==> src/rtl/reg_file_mp_amisha_pkg.sv <==
// Shared types and default geometry for the dual-read register file.
// Optional write-through bypass is selected with RF_WR_BYPASS_EN (see top).
package reg_file_pkg_amisha;

   localparam int unsigned RF_B_DEF = 8;
   localparam int unsigned RF_W_DEF = 2;

   typedef enum logic {
      ST_IDLE  = 1'b0,
      ST_CLEAR = 1'b1
   } rf_state_e;

endpackage

==> src/rtl/reg_file_mp_amisha_if.sv <==
// Bus bundle for the dual-read register file: one write port, two read ports,
// clear request and status flags.
interface reg_file_mp_amisha_if
   import reg_file_pkg_amisha::*;
#(
   parameter int unsigned B_amisha = RF_B_DEF,
   parameter int unsigned W_amisha = RF_W_DEF
);

   logic                wr_en_amisha;
   logic [W_amisha-1:0] w_addr_amisha;
   logic [B_amisha-1:0] w_data_amisha;
   logic [W_amisha-1:0] r_addr_a_amisha;
   logic [W_amisha-1:0] r_addr_b_amisha;
   logic [B_amisha-1:0] r_data_a_amisha;
   logic [B_amisha-1:0] r_data_b_amisha;
   logic                clr_req_amisha;
   logic                busy_amisha;
   logic                wr_drop_amisha;

   modport master (
      output wr_en_amisha, w_addr_amisha, w_data_amisha,
      output r_addr_a_amisha, r_addr_b_amisha, clr_req_amisha,
      input  r_data_a_amisha, r_data_b_amisha, busy_amisha, wr_drop_amisha
   );

   modport slave (
      input  wr_en_amisha, w_addr_amisha, w_data_amisha,
      input  r_addr_a_amisha, r_addr_b_amisha, clr_req_amisha,
      output r_data_a_amisha, r_data_b_amisha, busy_amisha, wr_drop_amisha
   );

endinterface

==> src/rtl/reg_file_mp_amisha_clr_seq.sv <==
// Clear sequencer: walks every entry once after reset or on request,
// driving a clear strobe and address and flagging busy meanwhile.
module rf_clr_seq_amisha
   import reg_file_pkg_amisha::*;
#(
   parameter int unsigned W_amisha = RF_W_DEF
) (
   input  logic                clk_amisha,
   input  logic                reset_amisha,
   input  logic                clr_req_amisha,
   output logic                busy_amisha,
   output logic                clr_en_amisha,
   output logic [W_amisha-1:0] clr_addr_amisha
);

   rf_state_e           state_q, state_d;
   logic [W_amisha-1:0] clr_ptr_q, clr_ptr_d;

   always_ff @(posedge clk_amisha) begin
      if (reset_amisha) begin
         state_q   <= ST_CLEAR;
         clr_ptr_q <= '0;
      end else begin
         state_q   <= state_d;
         clr_ptr_q <= clr_ptr_d;
      end
   end

   always_comb begin
      state_d       = state_q;
      clr_ptr_d     = clr_ptr_q;
      clr_en_amisha = 1'b0;
      unique case (state_q)
         ST_IDLE: begin
            if (clr_req_amisha) begin
               state_d   = ST_CLEAR;
               clr_ptr_d = '0;
            end
         end
         ST_CLEAR: begin
            clr_en_amisha = 1'b1;
            clr_ptr_d     = clr_ptr_q + 1'b1;
            // Depth is a power of two, so the last entry is all-ones and the pointer wraps to 0.
            if (&clr_ptr_q) state_d = ST_IDLE;
         end
         default: state_d = ST_CLEAR;
      endcase
   end

   assign busy_amisha     = (state_q == ST_CLEAR);
   assign clr_addr_amisha = clr_ptr_q;

endmodule

==> src/rtl/reg_file_mp_amisha.sv <==
// Dual-read, single-write register file with hardware clear and dropped-write flag.
// Define RF_WR_BYPASS_EN for same-cycle write-through on matching read addresses.
module reg_file_mp_amisha
   import reg_file_pkg_amisha::*;
#(
   parameter int unsigned B_amisha = RF_B_DEF,
   parameter int unsigned W_amisha = RF_W_DEF
) (
   input  logic                 clk_amisha,
   input  logic                 reset_amisha,
   reg_file_mp_amisha_if.slave  bus_amisha
);

   localparam int unsigned N_amisha = 2 ** W_amisha;

   logic [B_amisha-1:0] mem_q [N_amisha];
   logic                busy;
   logic                clr_en;
   logic [W_amisha-1:0] clr_addr;
   logic                wr_ok;
   logic                wr_drop_q, wr_drop_d;
   logic [B_amisha-1:0] rd_a, rd_b;

   rf_clr_seq_amisha #(
      .W_amisha (W_amisha)
   ) u_clr_seq (
      .clk_amisha      (clk_amisha),
      .reset_amisha    (reset_amisha),
      .clr_req_amisha  (bus_amisha.clr_req_amisha),
      .busy_amisha     (busy),
      .clr_en_amisha   (clr_en),
      .clr_addr_amisha (clr_addr)
   );

   // A clear request takes the edge, so a coincident write is rejected.
   assign wr_ok     = !busy && bus_amisha.wr_en_amisha && !bus_amisha.clr_req_amisha;
   assign wr_drop_d = bus_amisha.wr_en_amisha && (busy || bus_amisha.clr_req_amisha);

   // Array has no reset; contents are always swept by the clear that reset triggers.
   always_ff @(posedge clk_amisha) begin
      if (!reset_amisha) begin
         if (clr_en) begin
            mem_q[clr_addr] <= '0;
         end else if (wr_ok) begin
            mem_q[bus_amisha.w_addr_amisha] <= bus_amisha.w_data_amisha;
         end
      end
   end

   always_ff @(posedge clk_amisha) begin
      if (reset_amisha) wr_drop_q <= 1'b0;
      else              wr_drop_q <= wr_drop_d;
   end

   always_comb begin
      rd_a = mem_q[bus_amisha.r_addr_a_amisha];
      rd_b = mem_q[bus_amisha.r_addr_b_amisha];
`ifdef RF_WR_BYPASS_EN
      if (!busy && bus_amisha.wr_en_amisha) begin
         if (bus_amisha.r_addr_a_amisha == bus_amisha.w_addr_amisha) rd_a = bus_amisha.w_data_amisha;
         if (bus_amisha.r_addr_b_amisha == bus_amisha.w_addr_amisha) rd_b = bus_amisha.w_data_amisha;
      end
`else
      // Read-during-write returns the old entry; the new value shows next cycle.
`endif
      // Stale pre-clear contents must never leak out while sweeping.
      if (busy) begin
         rd_a = '0;
         rd_b = '0;
      end
   end

   assign bus_amisha.r_data_a_amisha = rd_a;
   assign bus_amisha.r_data_b_amisha = rd_b;
   assign bus_amisha.busy_amisha     = busy;
   assign bus_amisha.wr_drop_amisha  = wr_drop_q;

endmodule

==> src/flat_wrapper.sv <==
// flat-port wrapper written by rule: the top's interface ports become plain ports
module reg_file_mp_amisha_flat import reg_file_pkg_amisha::*;
#(
   parameter int unsigned B_amisha = RF_B_DEF,
   parameter int unsigned W_amisha = RF_W_DEF
)
  (clk_amisha, reset_amisha, bus_amisha_wr_en_amisha, bus_amisha_w_addr_amisha, bus_amisha_w_data_amisha, bus_amisha_r_addr_a_amisha, bus_amisha_r_addr_b_amisha, bus_amisha_clr_req_amisha, bus_amisha_r_data_a_amisha, bus_amisha_r_data_b_amisha, bus_amisha_busy_amisha, bus_amisha_wr_drop_amisha);
  reg_file_mp_amisha_if #(.B_amisha(B_amisha), .W_amisha(W_amisha)) bus_amisha_i ();
  input  logic clk_amisha;
  input  logic reset_amisha;
  input wire logic [$bits(bus_amisha_i.wr_en_amisha)-1:0] bus_amisha_wr_en_amisha;
  input wire logic [$bits(bus_amisha_i.w_addr_amisha)-1:0] bus_amisha_w_addr_amisha;
  input wire logic [$bits(bus_amisha_i.w_data_amisha)-1:0] bus_amisha_w_data_amisha;
  input wire logic [$bits(bus_amisha_i.r_addr_a_amisha)-1:0] bus_amisha_r_addr_a_amisha;
  input wire logic [$bits(bus_amisha_i.r_addr_b_amisha)-1:0] bus_amisha_r_addr_b_amisha;
  input wire logic [$bits(bus_amisha_i.clr_req_amisha)-1:0] bus_amisha_clr_req_amisha;
  output wire logic [$bits(bus_amisha_i.r_data_a_amisha)-1:0] bus_amisha_r_data_a_amisha;
  output wire logic [$bits(bus_amisha_i.r_data_b_amisha)-1:0] bus_amisha_r_data_b_amisha;
  output wire logic [$bits(bus_amisha_i.busy_amisha)-1:0] bus_amisha_busy_amisha;
  output wire logic [$bits(bus_amisha_i.wr_drop_amisha)-1:0] bus_amisha_wr_drop_amisha;
  assign bus_amisha_i.wr_en_amisha = bus_amisha_wr_en_amisha;
  assign bus_amisha_i.w_addr_amisha = bus_amisha_w_addr_amisha;
  assign bus_amisha_i.w_data_amisha = bus_amisha_w_data_amisha;
  assign bus_amisha_i.r_addr_a_amisha = bus_amisha_r_addr_a_amisha;
  assign bus_amisha_i.r_addr_b_amisha = bus_amisha_r_addr_b_amisha;
  assign bus_amisha_i.clr_req_amisha = bus_amisha_clr_req_amisha;
  assign bus_amisha_r_data_a_amisha = bus_amisha_i.r_data_a_amisha;
  assign bus_amisha_r_data_b_amisha = bus_amisha_i.r_data_b_amisha;
  assign bus_amisha_busy_amisha = bus_amisha_i.busy_amisha;
  assign bus_amisha_wr_drop_amisha = bus_amisha_i.wr_drop_amisha;
  reg_file_mp_amisha #(.B_amisha(B_amisha), .W_amisha(W_amisha)) u_core (.clk_amisha(clk_amisha), .reset_amisha(reset_amisha), .bus_amisha(bus_amisha_i));
endmodule
==> config.mk <==
export PLATFORM = ihp-sg13g2
export DESIGN_NAME = reg_file_mp_amisha_flat
export DESIGN_NICKNAME = d
export VERILOG_FILES = /design/src/rtl/reg_file_mp_amisha_pkg.sv /design/src/rtl/reg_file_mp_amisha_if.sv /design/src/rtl/reg_file_mp_amisha_clr_seq.sv /design/src/rtl/reg_file_mp_amisha.sv /design/src/flat_wrapper.sv
export SDC_FILE = /design/constraint.sdc
export NUM_CORES = 1
export LEC_CHECK = 0
export ABC_AREA = 0
export BUFFER_PORTS_ARGS = -buffer_cell sg13g2_buf_2
export CORE_UTILIZATION = 40
export DETAILED_ROUTE_END_ITERATION = 8
export PLACE_DENSITY_LB_ADDON = 0.25
export RECOVER_POWER = 100
export SLEW_MARGIN = 20
export SYNTH_ARGS = -nofsm -noshare
export SYNTH_HDL_FRONTEND = slang
export SYNTH_SLANG_ARGS = --single-unit
==> constraint.sdc <==
create_clock -name clk_amisha -period 1.4 [get_ports clk_amisha]
set_input_delay 0 -clock clk_amisha [delete_from_list [all_inputs] [get_ports clk_amisha]]
set_output_delay 0 -clock clk_amisha [all_outputs]
set_load 0.02 [all_outputs]
* Yosys cells after proc, flatten, opt, wreduce, memory -nomap -nowiden
Memory sizes are Yosys's and may differ from the RTL's.
Index checks and enable logic that the tools add are counted.
** Word-level totals
- Logic and storage cells :: 33
- Memories :: 1
- Memory bits (read-only) :: 0
- Memory bits (writable) :: 32
- Flip-flop bits (word level) :: 4
- Input port bits :: 18
- Output and inout port bits :: 18
- Latch bits :: 0
** Memory list
- u_core.mem_q :: depth 4, width 8, rd ports 2, clocked after Yosys merged registers in 0, write ports 1, line reg_file_mp_amisha.sv:16 : logic [B_amisha-1:0] mem_q [N_amisha];
** Cells by class
- Magnitude comparators :: 0
- Shift-type cells :: 0
- Mux-type cells :: 18
- Reduce and logical (&&, ||, !) cells :: 8
- Bitwise logic cells :: 1
- Equality and inequality tests :: 1
- $mul :: 0
- Add/subtract/negate cells :: 1
- Div/mod/pow operators :: 0
** Operator list (number)
- 8-bit two-way mux :: 3
- 1-bit two-way mux :: 11
- 8-bit OR reduction :: 1
- 2-bit two-way mux :: 2
- 2-bit case mux with 2 select lines :: 1
- 1-bit logical AND :: 3
- 2-bit by 1-bit adder with 2-bit output, second input constant :: 1
- 1-bit logical NOT :: 2
- 2-bit inequality test, second input constant :: 1
- 1-bit case mux with 2 select lines :: 1
- 2-bit AND reduction :: 1
- 1-bit logical OR :: 1
- 1-bit NOT :: 1

* Longest topological paths before layout
- Depth after elaboration :: 9
- Mapped depth :: 6
- Mapped depth without buffers :: 4

* By module
A second synthesis with hierarchy kept.
** Unflattened totals
- Cells, all modules :: 216
- Area, all modules :: 3788.4 µm²
** Modules (own cells, without submodules)
- reg_file_mp_amisha :: area an instance 3529.0 µm², seq. area each 1616.6 µm², cells an instance 201, instances 1
- rf_clr_seq_amisha :: area an instance 259.5 µm², seq. area each 147.0 µm², cells an instance 15, instances 1

* Worst setup path after synthesis
OpenSTA, ideal clock, no wires.
- Kind :: flip-flop to flip-flop
- From :: register u_core.u_clr_seq.state_q, in the netlist u_core.u_clr_seq.busy_amisha
- To :: memory u_core.mem_q[2][0] in the netlist's numbering
- Period minus slack after synthesis :: 1144 ps
- Data arrival time :: 1022 ps
- Cell stages (with the launch flop) :: 6
- Path buffers :: 1
- Slack :: 256 ps
- Library setup time :: 122 ps
- Data required time :: 1278 ps
- Path through :: dfrbpq_1 -> nor2_2 -> nand4_1 -> a221oi_1 -> buf_4 -> mux2_1
** On the way
- Longest elaborated chain between the ends :: 9
- Elaborated cells between the ends (all ways) :: 15
** Ends and longest elaborated chain
- start, declared :: line reg_file_mp_amisha_clr_seq.sv:16 : rf_state_e state_q, state_d;
- start signal, assigned :: line reg_file_mp_amisha_clr_seq.sv:24 : state_q <= state_d;
- 1-bit logical NOT :: line reg_file_mp_amisha.sv:36 : assign wr_ok = !busy && bus_amisha.wr_en_amisha && !bus_amisha.clr_req_amisha;
- 1-bit logical AND (2 in series) :: line reg_file_mp_amisha.sv:36
- 1-bit two-way mux :: line reg_file_mp_amisha.sv:44 : end else if (wr_ok) begin
- 1-bit two-way mux :: line reg_file_mp_amisha.sv:42 : if (clr_en) begin
- 1-bit two-way mux :: line reg_file_mp_amisha.sv:41 : if (!reset_amisha) begin
- 1-bit two-way mux (not written as such) :: line reg_file_mp_amisha.sv:45 : mem_q[bus_amisha.w_addr_amisha] <= bus_amisha.w_data_amisha;
- 8-bit OR reduction (no line)
- 8-bit two-way mux (no line), or another cell as far along
- end, declared :: line reg_file_mp_amisha.sv:16
Several ways; a longest one is shown, not always the timed one.

* Worst setup path in the final report
- From :: register u_core.u_clr_seq.state_q, in the netlist u_core.u_clr_seq.busy_amisha
- To :: memory u_core.mem_q[3][4] in the netlist's numbering
The elaborated chain is that of the path after synthesis.

==> run metrics <==
Max-Cap Viols=0; worst slew pin tran=about 0.23 ns; post-synth top area share=0.498; DRC Markers=0; Final WS setup=0.133 ns; die area=0.0167 sq mm; Logic pwr share=0.085; Synth cell types=21; max-fanout violation count=0; first-pass iteration count of the detailed router=4; final wirelength=about 6000 um; routed via count=1234; CP arrival=~1.4 ns; Required @ worst endpoint=roughly 1.5 ns; Setup WS pre-CTS=0.124 ns; xor and xnor fraction of the mapped netlist area=0; Max Clk Rate=slightly below 0.8 GHz; first-pass GRT wire length=about 9200 um; GRT overflow=0; row count=24; Tot Pwr=slightly above 2 mW; Hold Violations, Final=0; CP Max Fanout=8; Cell Area, Placed=just over 0.004 sq mm; clk_skew=between 0.006 and 0.007 ns; Slowest-stage cell, CP=dfrbpq_1; Leak=282 nW; Avg Inst Size Synth=24.1 sq um; crit path kind=reg -> reg; min Tclk post-route=~1.3 ns; Core Area=0.00849 sq mm; CP cell instances=buf_1 -> nand2b_1 -> or2_1 -> a221oi_1 -> buf_2 -> mux2_1; I/O Buffers=35; buffer depth of the longest clock path=2; vias in the first global route=about 1.4k; Simple-Gate Fraction of Synth Area=0.112; Compound-Gate Fraction of Synth Area=0.0236; Finished Core Util=0.500; Die Ht=129 um; sequential power share=0.681; grt Metal4 use=0; die width=129 um; CTS sink count=36; max-slew violation count=0; Hold Crit Class=in -> reg; CP max stage delay=roughly 0.21 ns; Max-slew headroom=0.910; root buf cell=buf_4; Final Wtd Congestion=0.473; antenna violations before repair=0; Sw Share=0.154; Metal2 Use GR=0.134; setup violators final=0; Inserted Clock Buffers=9; Setup TNS=0 ns; Tot GR Track Use=0.0528; register clock-pin slew on the reported worst setup and hold paths=about 0.04 ns; Netlist Area Pre-Place=between 0.003 and 0.004 sq mm; Starting Density=0.417; Post-Layout Cell Count=around 230; internal power=between 1.5 and 2 mW; Yosys warnings=1; Critical Path Start Type=flop; CTS tree=done; Clock Latency Late Sink=between 0.2 and 0.25 ns; design area=0.00425 sq mm; P&R area growth vs syn=20.0%; H-tree levels=3; Metal3 GRT Util=0.0835; per-cell routed wire length=roughly 26 um; flops & latches, synth=36; # IOs=36; Final HPWL DP=4580 um; post-synth top area cell=dfrbpq_1; Crit. End Element=flop; WHS=0.0141 ns; Final Cycle Share=0.905; IR Drop Worst-Case VDD=3510 uV; Area contributors post-synth=dfrbpq_1 (50%), mux4_1 (17%), mux2_1 (16%); starting DRC count in detailed routing=73; switching power summed over all nets=0.319 mW; outcome=finished, final reports clean; proportion of layout cells with a drive suffix above 1=0.129; clock share of power=0.234; placed cell count=217; mux cell area share after synthesis=0.336; Final ANT Viol Nets=0; Antenna diodes=0; nets=between 200 and 250; RSZ-0062 raised after global routing=no; largest net degree at the start of global routing=9; Post-Syn Instances=147; power density over the cells=487 mW/mm^2; most used routing layer=Metal2; main combinational cell family by area after synthesis=multiplexers; num tapcells=0; vias per cell=5.32; sequential area share after synthesis=0.498
==> repair_timing <==
action | 4_1_cts | 5_1_grt
setup buffers | 0 | 0
endpoints found under the hold margin | 3 | 0
hold buffers | 2 | 0
gates resized for setup | 0 | 1
setup endpoints to repair | 0 | 8
==> flip-flops by register name, summed over array words and instances (netlist names) <==
register and cells:
u_core.bus_amisha.wr_drop_amisha 1, u_core.mem_q 32, u_core.u_clr_seq.busy_amisha 1, u_core.u_clr_seq.clr_addr_amisha 2
==> placed cells by master, fill, tap and decap left out, types with 2 or more instances in the layout <==
| cell | netlist | final |
|---|---|---|
| dlygate4sd3_1 | 0 | 2 |
| inv_1 | 1 | 5 |
| mux2_1 | 32 | 32 |
| nor2b_1 | 16 | 16 |
| mux4_1 | 16 | 16 |
| nand2b_1 | 4 | 4 |
| nand2_1 | 2 | 2 |
| and3_1 | 2 | 2 |
| or2_1 | 4 | 4 |
| and2_1 | 8 | 8 |
| nor2_1 | 2 | 2 |
| buf_2 | 3 | 20 |
| dfrbpq_1 | 36 | 36 |
| a221oi_1 | 2 | 2 |
| tiehi | 1 | 36 |
| nand4_1 | 3 | 3 |
| buf_4 | 2 | 9 |
| o21ai_1 | 4 | 4 |
| buf_1 | 5 | 25 |
| a21oi_1 | 2 | 2 |
==> power groups by stage <==
stage	clock network (mW)	registers, mW	logic, mW
3_3_place_gp	0	1.43	0.173
4_1_cts	0.495	1.41	0.177
2_1_floorplan	0	1.43	0.137
6_report	0.483	1.41	0.177
3_5_place_dp	0	1.43	0.174
5_1_grt	0.538	1.41	0.190
==> cells by family (layout without fill, tap and decap cells) <==
kind of cell | after synthesis | after routing
muxes | 48 | 48
and+or+nand+nor | 43 | 43
DFF | 36 | 36
buffers and inverters | 11 | 61
AOI/OAI and AO/OA | 8 | 8
other | 1 | 36
==> layout make-up <==
class,count,area [sq um]
multi-input cells,99,1670
flip-flops and latches,36,1760
clock inverters,4,21.8
repair buffers,47,396
tie cells,36,261
inverters,1,5.44
fillers,492,4240
clock buffers,9,131
==> worst max-delay path, delay by kind of cell, from the launching register on <==
family	cells	cell delay, ns
compound gates	1	0.14
buf+inv	2	0.34
flops	1	0.21
mux	1	0.19
simple gates	2	0.26
==> synthesized netlist by cell type <==
master    count
dfrbpq_1     36
mux2_1       32
mux4_1       16
nor2b_1      16
and2_1        8
buf_1         5
nand2b_1      4
o21ai_1       4
or2_1         4
buf_2         3
nand4_1       3
a21oi_1       2
a221oi_1      2
and3_1        2
buf_4         2
nand2_1       2
nor2_1        2
inv_1         1
nor2_2        1
nor3_1        1
tiehi         1
==> final timing paths <==
kind / startpoint / to / slack, ns / cells past startpoint
setup / recovery: u_core.u_clr_seq.busy_amisha / u_core.mem_q[3][4] / 0.13 / 6
setup reg to reg: u_core.u_clr_seq.busy_amisha / u_core.mem_q[3][4] / 0.13 / 6
hold / removal: bus_amisha_clr_req_amisha / u_core.bus_amisha.wr_drop_amisha / 0.01 / 3
hold reg to reg: u_core.u_clr_seq.clr_addr_amisha[1] / u_core.u_clr_seq.clr_addr_amisha[1] / 0.32 / 2
==> layer usage <==
metal	vias up	routed length, um
Metal1	717	-
Metal4	0	7
Metal5	-	0
Metal2	515	3430
Metal3	2	2530
Note: power is estimated with default switching activity, not from simulation.
